$ cat src/rtl/multicycle_ctrl_if.sv
// Control/datapath boundary of the THCO-MIPS16 multicycle controller.
// The master modport is the controller; the slave modport is the datapath and memory side.
interface multicycle_ctrl_if;
    logic [15:0] mem_data;
    logic        mem_ready;
    logic        alu_zero;
    logic [15:0] ir;
    logic [7:0]  ALU_Src2;
    logic [1:0]  alu_src1;
    logic        alu_op;
    logic        mem_rd;
    logic        mem_wr;
    logic        pc_write;
    logic        pc_src;
    logic        reg_write;
    logic        wb_src;
    logic        illegal;

    modport master (
        input  mem_data, mem_ready, alu_zero,
        output ir, ALU_Src2, alu_src1, alu_op, mem_rd, mem_wr,
               pc_write, pc_src, reg_write, wb_src, illegal
    );

    modport slave (
        output mem_data, mem_ready, alu_zero,
        input  ir, ALU_Src2, alu_src1, alu_op, mem_rd, mem_wr,
               pc_write, pc_src, reg_write, wb_src, illegal
    );
endinterface

$ cat src/rtl/multicycle_ctrl.sv
// Multicycle IF/ID/EXE/MEM/WB control FSM for the 16-bit THCO-MIPS16 datapath.
// Holds the instruction register and drives the ALU operand selects and datapath strobes.
module multicycle_ctrl #(
    parameter logic [7:0] RY     = 8'h06,
    parameter logic [7:0] ZERO   = 8'h10,
    parameter logic [7:0] S_IMM4 = 8'h14,
    parameter logic [7:0] S_IMM5 = 8'h15,
    parameter logic [7:0] S_IMM8 = 8'h16,
    parameter logic [7:0] ONE    = 8'h26
) (
    input  logic               clk,
    input  logic               rst,
    multicycle_ctrl_if.master  bus
);
    typedef enum logic [2:0] {ST_IF, ST_ID, ST_EXE, ST_MEM, ST_WB} state_t;

    localparam logic [4:0] OP_NOP    = 5'b00001;
    localparam logic [4:0] OP_B      = 5'b00010;
    localparam logic [4:0] OP_BEQZ   = 5'b00100;
    localparam logic [4:0] OP_ADDIU3 = 5'b01000;
    localparam logic [4:0] OP_ADDIU  = 5'b01001;
    localparam logic [4:0] OP_LI     = 5'b01101;
    localparam logic [4:0] OP_LW     = 5'b10011;
    localparam logic [4:0] OP_SW     = 5'b11011;
    localparam logic [4:0] OP_ADDU   = 5'b11100;

    state_t      state_q, state_d;
    logic [15:0] ir_q, ir_d;

    logic [4:0]  op;
    logic        legal;
    logic [7:0]  src2_sel;
    logic [1:0]  src1_sel;

    logic [7:0]  alu_src2;
    logic [1:0]  alu_src1;
    logic        alu_op, mem_rd, mem_wr, pc_write, pc_src, reg_write, wb_src, illegal;

    assign op = ir_q[15:11];

    always_comb begin
        legal    = 1'b1;
        src2_sel = ZERO;
        src1_sel = 2'd0;
        case (op)
            OP_NOP, OP_B, OP_BEQZ: ;
            OP_ADDU:   begin
                src2_sel = RY;
                legal    = (ir_q[1:0] == 2'b01);
            end
            OP_ADDIU:  src2_sel = S_IMM8;
            OP_ADDIU3: src2_sel = S_IMM4;
            OP_LW, OP_SW: src2_sel = S_IMM5;
            OP_LI:     src1_sel = 2'd2;
            default:   legal    = 1'b0;
        endcase
    end

    always_comb begin
        state_d   = state_q;
        ir_d      = ir_q;
        alu_src2  = ZERO;
        alu_src1  = 2'd0;
        alu_op    = 1'b0;
        mem_rd    = 1'b0;
        mem_wr    = 1'b0;
        pc_write  = 1'b0;
        pc_src    = 1'b0;
        reg_write = 1'b0;
        wb_src    = 1'b0;
        illegal   = 1'b0;
        case (state_q)
            ST_IF: begin
                mem_rd   = 1'b1;
                alu_src1 = 2'd1;
                alu_src2 = ONE;
                if (bus.mem_ready) begin
                    ir_d     = bus.mem_data;
                    pc_write = 1'b1;
                    state_d  = ST_ID;
                end
            end
            ST_ID: begin
                if (op == OP_NOP) begin
                    state_d = ST_IF;
                end else if (!legal) begin
                    illegal = 1'b1;
                    state_d = ST_IF;
                end else begin
                    state_d = ST_EXE;
                end
            end
            ST_EXE: begin
                alu_src2 = src2_sel;
                alu_src1 = src1_sel;
                alu_op   = (op == OP_BEQZ);
                case (op)
                    OP_BEQZ: begin
                        pc_write = bus.alu_zero;
                        pc_src   = bus.alu_zero;
                        state_d  = ST_IF;
                    end
                    OP_B: begin
                        pc_write = 1'b1;
                        pc_src   = 1'b1;
                        state_d  = ST_IF;
                    end
                    OP_LW, OP_SW: state_d = ST_MEM;
                    default:      state_d = ST_WB;
                endcase
            end
            ST_MEM: begin
                // Operand selects are held so the effective address stays valid during waits
                alu_src2 = src2_sel;
                alu_src1 = src1_sel;
                mem_rd   = (op == OP_LW);
                mem_wr   = (op != OP_LW);
                if (bus.mem_ready) begin
                    state_d = (op == OP_LW) ? ST_WB : ST_IF;
                end
            end
            ST_WB: begin
                alu_src2  = src2_sel;
                alu_src1  = src1_sel;
                reg_write = 1'b1;
                wb_src    = (op == OP_LW);
                state_d   = ST_IF;
            end
            default: state_d = ST_IF;
        endcase
        if (rst) begin
            alu_src2  = ZERO;
            alu_src1  = 2'd0;
            alu_op    = 1'b0;
            mem_rd    = 1'b0;
            mem_wr    = 1'b0;
            pc_write  = 1'b0;
            pc_src    = 1'b0;
            reg_write = 1'b0;
            wb_src    = 1'b0;
            illegal   = 1'b0;
        end
    end

    always_ff @(posedge clk) begin
        if (rst) begin
            state_q <= ST_IF;
            ir_q    <= 16'h0800;
        end else begin
            state_q <= state_d;
            ir_q    <= ir_d;
        end
    end

    assign bus.ir        = ir_q;
    assign bus.ALU_Src2  = alu_src2;
    assign bus.alu_src1  = alu_src1;
    assign bus.alu_op    = alu_op;
    assign bus.mem_rd    = mem_rd;
    assign bus.mem_wr    = mem_wr;
    assign bus.pc_write  = pc_write;
    assign bus.pc_src    = pc_src;
    assign bus.reg_write = reg_write;
    assign bus.wb_src    = wb_src;
    assign bus.illegal   = illegal;
endmodule

$ cat src/flat_wrapper.sv
// flat-port wrapper written by rule: the top's interface ports become plain ports
module multicycle_ctrl_flat 
#(
    parameter logic [7:0] RY     = 8'h06,
    parameter logic [7:0] ZERO   = 8'h10,
    parameter logic [7:0] S_IMM4 = 8'h14,
    parameter logic [7:0] S_IMM5 = 8'h15,
    parameter logic [7:0] S_IMM8 = 8'h16,
    parameter logic [7:0] ONE    = 8'h26
)
  (clk, rst, bus_mem_data, bus_mem_ready, bus_alu_zero, bus_ir, bus_ALU_Src2, bus_alu_src1, bus_alu_op, bus_mem_rd, bus_mem_wr, bus_pc_write, bus_pc_src, bus_reg_write, bus_wb_src, bus_illegal);
  multicycle_ctrl_if bus_i ();
  input  logic clk;
  input  logic rst;
  input wire logic [$bits(bus_i.mem_data)-1:0] bus_mem_data;
  input wire logic [$bits(bus_i.mem_ready)-1:0] bus_mem_ready;
  input wire logic [$bits(bus_i.alu_zero)-1:0] bus_alu_zero;
  output wire logic [$bits(bus_i.ir)-1:0] bus_ir;
  output wire logic [$bits(bus_i.ALU_Src2)-1:0] bus_ALU_Src2;
  output wire logic [$bits(bus_i.alu_src1)-1:0] bus_alu_src1;
  output wire logic [$bits(bus_i.alu_op)-1:0] bus_alu_op;
  output wire logic [$bits(bus_i.mem_rd)-1:0] bus_mem_rd;
  output wire logic [$bits(bus_i.mem_wr)-1:0] bus_mem_wr;
  output wire logic [$bits(bus_i.pc_write)-1:0] bus_pc_write;
  output wire logic [$bits(bus_i.pc_src)-1:0] bus_pc_src;
  output wire logic [$bits(bus_i.reg_write)-1:0] bus_reg_write;
  output wire logic [$bits(bus_i.wb_src)-1:0] bus_wb_src;
  output wire logic [$bits(bus_i.illegal)-1:0] bus_illegal;
  assign bus_i.mem_data = bus_mem_data;
  assign bus_i.mem_ready = bus_mem_ready;
  assign bus_i.alu_zero = bus_alu_zero;
  assign bus_ir = bus_i.ir;
  assign bus_ALU_Src2 = bus_i.ALU_Src2;
  assign bus_alu_src1 = bus_i.alu_src1;
  assign bus_alu_op = bus_i.alu_op;
  assign bus_mem_rd = bus_i.mem_rd;
  assign bus_mem_wr = bus_i.mem_wr;
  assign bus_pc_write = bus_i.pc_write;
  assign bus_pc_src = bus_i.pc_src;
  assign bus_reg_write = bus_i.reg_write;
  assign bus_wb_src = bus_i.wb_src;
  assign bus_illegal = bus_i.illegal;
  multicycle_ctrl #(.RY(RY), .ZERO(ZERO), .S_IMM4(S_IMM4), .S_IMM5(S_IMM5), .S_IMM8(S_IMM8), .ONE(ONE)) u_core (.clk(clk), .rst(rst), .bus(bus_i));
endmodule
$ cat config.mk
export PLATFORM = ihp-sg13g2
export DESIGN_NAME = multicycle_ctrl_flat
export DESIGN_NICKNAME = d
export VERILOG_FILES = /design/src/rtl/multicycle_ctrl_if.sv /design/src/rtl/multicycle_ctrl.sv /design/src/flat_wrapper.sv
export SDC_FILE = /design/constraint.sdc
export NUM_CORES = 1
export LEC_CHECK = 0
export BUFFER_PORTS_ARGS = -buffer_cell sg13g2_buf_4
export CAP_MARGIN = 20
export CORE_MARGIN = 25
export CORE_UTILIZATION = 55
export DETAILED_ROUTE_END_ITERATION = 16
export PLACE_DENSITY = 0.95
export SYNTH_ARGS = -nofsm -noshare
export SYNTH_HDL_FRONTEND = slang
export SYNTH_SLANG_ARGS = --single-unit
$ cat constraint.sdc
create_clock -name clk -period 2.6 [get_ports clk]
set_clock_uncertainty 0.2 [all_clocks]
set_input_delay 0.39 -clock clk [delete_from_list [all_inputs] [get_ports clk]]
set_output_delay 0.39 -clock clk [all_outputs]
set_load 0.02 [all_outputs]
* Word level (Yosys, flattened, before mapping)
Cells that the tools add are included.
** Cells by class
- Add/sub/neg operators :: 0
- Multipliers :: 0
- Divide/modulo/power cells :: 0
- Magnitude comparators :: 0
- Eq/ne operators :: 17
- Shifts and indexed selects :: 0
- Muxes and demuxes :: 34
- Bitwise logic cells :: 0
- Reduce and logical (&&, ||, !) cells :: 7
** Operator list (number)
- 5-bit case mux with 4 select lines :: 1
- 1-bit 2-to-1 mux :: 17
- 5-bit by 4-bit == test with 1-bit output (second input constant) :: 3
- 5-bit == test (second input constant) :: 3
- 3-bit 2-to-1 mux :: 4
- 3-bit case mux with 4 select lines :: 1
- 6-bit case mux with 2 select lines :: 1
- 1-bit case mux with 2 select lines :: 4
- 8-bit OR reduction :: 1
- 3-bit by 2-bit == test with 1-bit output (second input constant) :: 2
- 2-bit 2-to-1 mux :: 3
- 6-bit 2-to-1 mux :: 1
- 3-bit case mux with 2 select lines :: 1
- 5-bit by 1-bit == test with 1-bit output (second input constant) :: 1
- 5-bit by 2-bit == test with 1-bit output (second input constant) :: 1
- 5-bit by 3-bit == test with 1-bit output (second input constant) :: 1
- 5-bit inequality test (second input constant) :: 1
- 2-bit inequality test (second input constant) :: 2
- 2-bit case mux with 2 select lines :: 1
- 2-bit AND reduction :: 2
- 2-bit OR reduction :: 2
- 3-bit by 1-bit == test with 1-bit output (second input constant) :: 1
- 3-bit == test (second input constant) :: 1
- 3-bit zero test :: 1
- other kinds (2) :: 2
** Storage, ports and cells
- Bits in registers :: 19
- Latch bits :: 0
- Memory bits (writable) :: 0
- ROM bits :: 0
- Output and inout bits :: 34
- Logic and storage cells :: 60
- Memories :: 0

* Logic depth before layout (Yosys ltp)
Gate-level depths: netlist of the first run.
- Word-level depth :: 7
- Mapped depth :: 7
- Mapped depth without buffers :: 5

* Worst setup path after synthesis of the first run
No wires, ideal clock.
- Path type :: input -> output
- Start :: in bus_mem_ready
- End :: out bus_pc_write
- Arrival :: 986 ps
- Data required time :: 2010 ps
- Path slack :: 1024 ps
- Stages on the path :: 4
- Path through :: inv_1 nor4_2 buf_8 a21o_1
** Between the ends
- Word-level cells in the longest chain between the ends :: 3
** Ends and longest elaborated chain
- start, declared :: line flat_wrapper.sv:16 : input wire logic [$bits(bus_i.mem_ready)-1:0] bus_mem_ready;
- 1-bit 2-to-1 mux :: line multicycle_ctrl.sv:77 : if (bus.mem_ready) begin
- 1-bit case mux with 2 select lines :: line multicycle_ctrl.sv:72 : case (state_q)
- 1-bit 2-to-1 mux :: line multicycle_ctrl.sv:131 : if (rst) begin
- end, declared :: line flat_wrapper.sv:24 : output wire logic [$bits(bus_i.pc_write)-1:0] bus_pc_write;
No other way between the ends.

* Worst setup path after layout of the first run
- Start :: reg u_core.ir_q[13], in the netlist u_core.bus.ir[13]
- End :: out bus_illegal
** Between the ends
- Word-level cells in the longest chain between the ends :: 7
- Elaborated cells on any way between the ends :: 15
- Those cells by class :: 9 x eq/ne; 5 x mux; 1 x reduce/logical
** Ends and longest elaborated chain
- start, declared :: line multicycle_ctrl.sv:28 : logic [15:0] ir_q, ir_d;
- start signal, assigned :: line multicycle_ctrl.sv:151 : ir_q <= ir_d;
- 5-bit by 4-bit == test with 1-bit output (tied with other cells) :: line multicycle_ctrl.sv:45 : case (op)
- 8-bit OR reduction (no source line)
- 1-bit case mux with 2 select lines :: line multicycle_ctrl.sv:45
- 1-bit 2-to-1 mux :: line multicycle_ctrl.sv:86 : end else if (!legal) begin
- 1-bit 2-to-1 mux * :: line multicycle_ctrl.sv:84 : if (op == OP_NOP) begin
- 1-bit 2-to-1 mux * :: line multicycle_ctrl.sv:72
- 1-bit 2-to-1 mux * :: line multicycle_ctrl.sv:131
- end, declared :: line flat_wrapper.sv:28 : output wire logic [$bits(bus_i.illegal)-1:0] bus_illegal;
Every way passes the cells marked *; elsewhere a longest branch is shown, timed or not.

==> results.yml, run 1 <==
timing:
  report.final.setup_viol: 0
  hold_slack_ns: 0.110
  smallest_setup_slack_after_layout_ns: 0.646
  fanout_violations: 0
  layout_min_cycle_time_ns: 1.95
  total_negative_slack_ns: 0
  finalCritPeriodShare_pct: 75.2
  clock.fmax_mhz: 512
  max_slew_margin_pct: 88.4
  hold_viol_final: 0
  worst_slew_pin_slew_ns: 0.291
  timing.final.max_slew_violations: 0
  rsz0062_at_grt: "false"
floorplanning:
  tap-cell-count: 0
  placeableCoreArea_um2: 3890
  start_util_pct: 60.0
  num_rows: 16
  top_level_ports: 54
  floorplan.die.width_um: 115
  fp.dieH_um: 115
  full_die_area_um2: 13300
cts:
  postCtsHoldBufs: 0
  clkSinkCount: 19
  cts-root-buf: "buf_2"
  post-cts-setup-buffers: 0
  worst_case_clock_buffer_depth: 2
  worst_path_clk_slew_ns: 0.07
  clock_tree.htree_level_count: 2
  numCtsBuffers: 5
  cts_resized: 0
  cts_tree: "done"
  clk-insertion-delay-late_ns: 0.19
global_route:
  grt_pass1_wl_mm: 8.76
  grt_remaining_overflow: 0
  grt_start_max_net_pins: 9
  initial_antenna_violation_count: 0
  global_route.usage.total_pct: 6.28
  first_global_vias: 1335
layout:
  areaGrowthSynthToFinish_pct: 34.4
  drive_gt1_share_pct: 31.2
  finish.instance_area_um2: 3140
  design.final.nets: 255
  core_utilization_of_the_finished_layout_pct: 80.6
  antenna-diode-count: 0
  post_layout_nonfiller_instances: 234
detailed_routing:
  vias: 1305
  total_length_of_routed_metal4_wires_um: 195
  number_of_optimization_iterations_in_the_first_detailed_route_pass: 4
  drtIter0Drc: 178
  route.detailed.vias_per_inst: 5.58
  final_antenna_net_count: 0
  routed_wl_mm: 5.70
  routedWlPerCell_um: 24.4
  top_layer: "Metal4"
  routed-wl-metal3_mm: 2.48
  remaining_drc_errors: 0
  drt-metal2-wl_mm: 3.02
logic_synthesis:
  yosysSeqAreaShare_pct: 39.9
  post_synth.cell_area_avg_um2: 14.4
  netlist_area_um2: 2330
  postSynthCellCount: 162
  netlist.top_cell.by_area: "dfrbpq_1"
  top_area_cells_in_the_synthesized_netlist: "dfrbpq_1, nand2_1, a21oi_2"
  yosys-top-cells-count: "nand2_1, dfrbpq_1, a21oi_1"
  synth-main-ff-cell: "dfrbpq_1"
  synth.most_common_cell: "nand2_1"
  synth_cell_type_count: 31
  yosysWarnings: 1
  yosys_register_bits: 19
  netlist.area_leader.share_pct: 39.9
pwr:
  vdd.ir_drop.worst_mv: 2.38
  power_per_cell_area_nw_per_um2: 212
  leakagePower_nw: 67.7
  total_power_mw: 0.666
critical_path:
  timing.critical_path.required_ns: 2.01
  critical_path_peak_fanout: 8
  timing_worst_setup_path_type: "flop to primary output"
  setup.worst_path.end_class: "primary output"
  critPathLaunchType: "flop"
  arrival_ns: 1.36
placement:
  place_ws_ns: 0.762
  globalplace.congestion: 0.519
  detailed_place.area_um2: 3090
  portBuffers: 50
  post-place-cells: 228
  place.detailed.hpwl_mm: 4.79
outcome:
  run_status: "complete, no violations"
worst_hold_path:
  min-delay-path-class: "flop to flop"
job:
  cap_violations: 0
## worst max-delay path: stages (launching register included)
cell      delay [ns]
dfrbpq_1        0.24
buf_1           0.18
nand3b_1        0.25
or4_1           0.21
nand2_1         0.06
nor3_1          0.05
and2_1          0.09
buf_4           0.08
## layer usage
layer / global-route usage [%] / vias to the layer above
Metal5: 0 / -
Metal4: 0.0367 / 0
Metal3: 9.31 / 44
Metal2: 16.6 / 589
Metal1: - / 672
## worst paths after layout
check	start	to	slack, ns	cells after the start
min reg2reg	u_core.bus.ir[2]	u_core.bus.ir[2]	0.11	2
min	u_core.bus.ir[2]	u_core.bus.ir[2]	0.11	2
max reg2reg	u_core.state_q[0]	u_core.bus.ir[9]	1.10	5
max	u_core.bus.ir[13]	bus_illegal	0.65	7
## cell usage in the layout, fill, tap and decap left out, drive strengths merged, types with 2 or more instances in the layout
master,n
a21o,4
nand2b,7
inv,8
o21ai,8
nand3,3
nor2,9
nor4,5
a221oi,2
nand2,40
tiehi,19
nand3b,3
nor3,5
tielo,3
a21oi,18
and2,3
buf,67
or2,4
or4,2
dfrbpq,19
## cell type report
| cell class | instances | area [um^2] |
|---|---|---|
| fillers | 177 | 753 |
| multi-input cells | 118 | 1140 |
| inverters | 7 | 38.1 |
| flip-flops and latches | 19 | 931 |
| repair buffers | 62 | 813 |
| clock inverters | 1 | 5.44 |
| clock buffers | 5 | 45.4 |
| tie cells | 22 | 160 |
## flip-flops by register name, indices dropped and copies added (netlist names)
signal	cells
u_core.bus.ir	16
u_core.state_q	3
## logic make-up (layout without fill, tap and decap cells)
group | count (synthesis) | in the layout | share of synthesized area, %
AND/OR/NAND/NOR | 83 | 83 | 31.8
AO/OA/AOI/OAI | 33 | 33 | 15.9
buffers and inverters | 23 | 75 | 10.4
flip-flops | 19 | 19 | 39.9
other | 2 | 22 | 0.622
XOR/XNOR | 1 | 1 | 0.622
multiplexers | 1 | 1 | 0.778
## where the power goes
| group | total [mW] | internal (mW) | switching (mW) |
|---|---|---|---|
| Sequential | 0.423 | 0.413 | 0.0101 |
| Combinational | 0.141 | 0.0641 | 0.0763 |
| Clock | 0.102 | 0.0394 | 0.0629 |
| Total | 0.666 | 0.517 | 0.149 |
Note: power is estimated with default switching activity, not from simulation.
==> run 2, diff against run 1 <==
- CORE_UTILIZATION: 55 -> 51
- PLACE_DENSITY: 0.95 -> 0.9
- clock period: 2.6 -> 1.8 ns (I/O delays scaled with it)
==> run 2 against run 1 <==
  * Die area is 4.4% higher
  * Critical endpoint is now bus_pc_write
  * Critical path type unchanged
  * Utilization shrank 6.9 points
  * Combinational power grew 46%
  * Critical path depth fell by 1
  * Highest routed layer unchanged
==> results.yml, run 2 (synthesis gave the netlist of run 1 again) <==
critical_path:
  timing.critical_path.required_ns: 1.33
  arrival_ns: 1.19
  critical_path.slowest_cell: "dfrbpq_1"
  critical_path_cell_by_cell: "buf_1 -> nor3_1 -> nand3_1 -> a21oi_1 -> a21o_1 -> buf_4"
  slowest_delay_ns: 0.22
  setup.worst_path.end_class: "primary output"
  critical_path_peak_fanout: 7
  critPathLaunchType: "flop"
  timing_worst_setup_path_type: "flop to primary output"
timing:
  finalCritPeriodShare_pct: 92.3
  worst_slew_pin_slew_ns: 0.238
  hold_viol_final: 0
  smallest_setup_slack_after_layout_ns: 0.138
  report.final.setup_viol: 0
  total_negative_slack_ns: 0
  fanout_violations: 0
  rsz0062_at_grt: "false"
  clock.fmax_mhz: 602
  max_slew_margin_pct: 90.5
  hold_slack_ns: 0.0223
  layout_min_cycle_time_ns: 1.66
  timing.final.max_slew_violations: 0
cts:
  worst_case_clock_buffer_depth: 2
  clock_tree.htree_level_count: 2
  cts_tree: "done"
  worst_path_clk_slew_ns: 0.07
  cts-root-buf: "buf_2"
  clk-insertion-delay-late_ns: 0.21
  numCtsBuffers: 5
  clkSinkCount: 19
global_route:
  grt_remaining_overflow: 0
  grt_start_max_net_pins: 9
  initial_antenna_violation_count: 0
  grt_pass1_wl_mm: 9.01
  first_global_vias: 1317
  global_route.usage.total_pct: 6.01
pwr:
  total_power_mw: 0.976
  leakagePower_nw: 91.3
  share_comb_of_total_power_pct: 21.1
  vdd.ir_drop.worst_mv: 3.18
  power_frac_clock_pct: 16.3
  power_per_cell_area_nw_per_um2: 307
  power_frac_seq_pct: 62.7
  p_int_mw: 0.749
  p_sw_mw: 0.227
  switching_share_pct: 23.3
floorplanning:
  top_level_ports: 54
  tap-cell-count: 0
  num_rows: 17
  full_die_area_um2: 13800
  fp.dieH_um: 118
  placeableCoreArea_um2: 4320
  floorplan.die.width_um: 118
  start_util_pct: 54.0
placement:
  detailed_place.area_um2: 3100
  post-place-cells: 229
  portBuffers: 50
  place.detailed.hpwl_mm: 4.84
  place_ws_ns: 0.289
  globalplace.congestion: 0.548
layout:
  layout_common_cells: "buf_4, nand2_1, dfrbpq_1, tiehi, buf_1"
  core_utilization_of_the_finished_layout_pct: 73.7
  antenna-diode-count: 0
  post_layout_nonfiller_instances: 238
  design.final.nets: 259
  drive_gt1_share_pct: 31.9
  largest_register_ffs: 16
  finish.instance_area_um2: 3180
  fillCellCount: 212
  areaGrowthSynthToFinish_pct: 36.4
  mostFrequentLayoutCell: "buf_4"
job:
  cap_violations: 0
detailed_routing:
  route.detailed.vias_per_inst: 5.37
  drtIter0Drc: 101
  number_of_optimization_iterations_in_the_first_detailed_route_pass: 4
  routed_wl_mm: 5.80
  vias: 1277
  remaining_drc_errors: 0
  final_antenna_net_count: 0
  routedWlPerCell_um: 24.4
worst_hold_path:
  min-delay-path-class: "input pin to flop"
outcome:
  run_status: "complete, no violations"
run 2: worst max-delay path: cells and delay by family, from the launching register on:
family          cells  cell delay [ns]
compound gates      2             0.23
flops               1             0.22
simple gates        2             0.30
buf+inv             2             0.24
run 2: area by class of cell:
class / instances / area, um^2 / area share [%]
tie: 22 / 160 / 5.02
timing repair buffer: 66 / 855 / 26.9
inverter: 7 / 38.1 / 1.20
clock buffer: 5 / 45.4 / 1.43
multi-input combinational: 118 / 1150 / 36.1
clock inverter: 1 / 5.44 / 0.171
sequential: 19 / 931 / 29.2
run 2: power by group through the flow:
stage	Combinational (mW)	Sequential (mW)	Clock, mW
2_1_floorplan	0.117	0.627	0
3_3_place_gp	0.197	0.620	0
3_5_place_dp	0.202	0.622	0
4_1_cts	0.202	0.611	0.163
5_1_grt	0.224	0.613	0.180
6_report	0.206	0.612	0.159
run 2: per-layer routing:
| layer | GRT usage, % | wire, um | part of all wire, % |
|---|---|---|---|
| Metal2 | 16.6 | 3140 | 54 |
| Metal3 | 8.20 | 2320 | 40 |
| Metal4 | 0.337 | 345 | 6.0 |
| Metal5 | 0 | 0 | 0 |
run 2: final timing paths:
check | start | endpoint | slack, ns | cells past startpoint
setup / recovery | u_core.bus.ir[11] | bus_pc_write | 0.14 | 6
hold / removal | rst | u_core.state_q[1] | 0.02 | 2
setup reg to reg | u_core.state_q[0] | u_core.bus.ir[1] | 0.46 | 6
hold reg to reg | u_core.bus.ir[6] | u_core.bus.ir[6] | 0.11 | 2
run 2: repair_timing:
action                                  4_1_cts  5_1_grt
hold buffers                                  0        1
endpoints found under the hold margin         0        1
resized for setup                             0        2
endpoints found under the setup margin        0        3
setup buffers                                 0        2
==> run 3, diff against run 2 <==
- RECOVER_POWER: not set -> 50
==> run 3 against run 2 <==
  * Power shrank 1.8%
  * Register-to-register slack worse by 0.02 ns
  * Worst hold slack barely moved
  * Fmax down 0.16%
  * Critical path type unchanged
  * Largest cell class unchanged
  * Highest routed layer unchanged
==> results.yml, run 3 (synthesis gave the netlist of run 1 again) <==
critical_path:
  critical_path.slowest_cell: "dfrbpq_1"
  cpLargestDelayFamily: "simple AND/OR/NAND/NOR gates"
  timing.critical_path.required_ns: 1.33
  timing_worst_setup_path_type: "flop to primary output"
  critical_path_peak_fanout: 8
  buffers_plus_inverters_on_the_worst_setup_path: 2
  critical_path_cell_by_cell: "nor2_2 -> buf_1 -> nand2_1 -> a221oi_1 -> or2_1 -> buf_4"
  critPathLaunchType: "flop"
  arrival_ns: 1.19
  setup.worst_path.end_class: "primary output"
  slowest_delay_ns: 0.26
cts:
  cts_tree: "done"
  clock_tree.htree_level_count: 2
  clkSinkCount: 19
  worst_path_clk_slew_ns: 0.07
  numCtsBuffers: 5
  clk-insertion-delay-late_ns: 0.21
  cts-root-buf: "buf_2"
  worst_case_clock_buffer_depth: 2
timing:
  rsz0062_at_grt: "false"
  max_slew_margin_pct: 83.9
  finalCritPeriodShare_pct: 92.5
  fanout_violations: 0
  timing.final.max_slew_violations: 0
  total_negative_slack_ns: 0
  report.final.setup_viol: 0
  hold_viol_final: 0
  layout_min_cycle_time_ns: 1.66
  worst_slew_pin_slew_ns: 0.403
  clock.fmax_mhz: 601
layout:
  design.final.nets: 259
  antenna-diode-count: 0
  areaGrowthSynthToFinish_pct: 30.3
  layout_common_cells: "nand2_1, buf_4, buf_1"
  drive_gt1_share_pct: 23.1
  largest_register_ffs: 16
  core_utilization_of_the_finished_layout_pct: 70.4
  fillCellCount: 229
  mostFrequentLayoutCell: "nand2_1"
floorplanning:
  fp.dieH_um: 118
  top_level_ports: 54
  floorplan.die.width_um: 118
  tap-cell-count: 0
  num_rows: 17
  start_util_pct: 54.0
  placeableCoreArea_um2: 4320
  full_die_area_um2: 13800
pwr:
  power_per_cell_area_nw_per_um2: 315
  leakagePower_nw: 94.7
  vdd.ir_drop.worst_mv: 4.16
detailed_routing:
  vias: 1270
  remaining_drc_errors: 0
  routed-wl-metal3_mm: 2.32
  number_of_optimization_iterations_in_the_first_detailed_route_pass: 4
  routed_wl_mm: 5.78
  final_antenna_net_count: 0
  routedWlPerCell_um: 24.3
  drt-metal2-wl_mm: 3.20
  total_length_of_routed_metal4_wires_um: 263
  drtIter0Drc: 103
  route.detailed.vias_per_inst: 5.34
placement:
  globalplace.congestion: 0.548
  place.detailed.hpwl_mm: 4.84
  portBuffers: 50
job:
  cap_violations: 0
worst_hold_path:
  min-delay-path-class: "input pin to flop"
global_route:
  first_global_vias: 1317
  grt_start_max_net_pins: 9
  grt_remaining_overflow: 0
  global_route.usage.total_pct: 6.01
  grt_pass1_wl_mm: 9.01
  initial_antenna_violation_count: 0
outcome:
  run_status: "complete, no violations"
==> run 3: changes by cell type in the layout (fill, tap and decap cells not counted) <==
| cell | before | now |
|---|---|---|
| buf_1 | 13 | 29 |
| buf_4 | 50 | 34 |
| nand2_1 | 32 | 36 |
| nand2_2 | 8 | 4 |
| nor4_1 | 4 | 5 |
| nor4_2 | 1 | 0 |
==> run 3: routing by layer <==
metal   GRT usage, %  share of wire, %  vias up
Metal4         0.337               4.5        0
Metal5             0                 0        -
Metal2          16.6                55      550
Metal3          8.20                40       43
Metal1             -                 -      677
==> run 3: timing repair <==
action                                  CTS  global route
endpoints found under the setup margin    0             3
hold buffers                              0             1
setup buffers                             0             2
hold endpoints to repair                  0             1
resized for setup                         0             2
==> run 3: cell type report <==
cell class	count	area, um^2	share of cell area, %
timing repair buffer	66	738	24.3
sequential	19	931	30.6
inverter	7	38.1	1.25
clock inverter	1	5.44	0.179
clock buffer	5	45.4	1.49
multi-input combinational	118	1120	36.9
tie	22	160	5.25
==> run 3: report_power, final <==
part           internal, mW  switching, mW
Sequential            0.596         0.0143
Combinational        0.0811          0.108
Clock                0.0572          0.102
Total                 0.734          0.224
==> run 3: through the flow <==
stage               hold slack, ns  area, um^2  setup slack, ns  std cells  total power [mW]
floorplan                    0.136        2480            0.424        182             0.744
global placement            0.0908        3100            0.353        229             0.818
detailed placement          0.0958        3100            0.289        229             0.823
CTS                         0.0152        3150           0.0698        235             0.976
global route               0.00166        3040           0.0190        238              1.00
finish                      0.0220        3040            0.135        238             0.958
==> run 3: worst paths after layout <==
kind | startpoint | endpoint | slack (ns) | cells after the start
worst max-delay path | u_core.state_q[0] | bus_ALU_Src2[1] | 0.14 | 6
worst min-delay path | rst | u_core.state_q[1] | 0.02 | 2
worst max register to register | u_core.state_q[2] | u_core.bus.ir[6] | 0.44 | 4
worst min register to register | u_core.bus.ir[6] | u_core.bus.ir[6] | 0.11 | 2
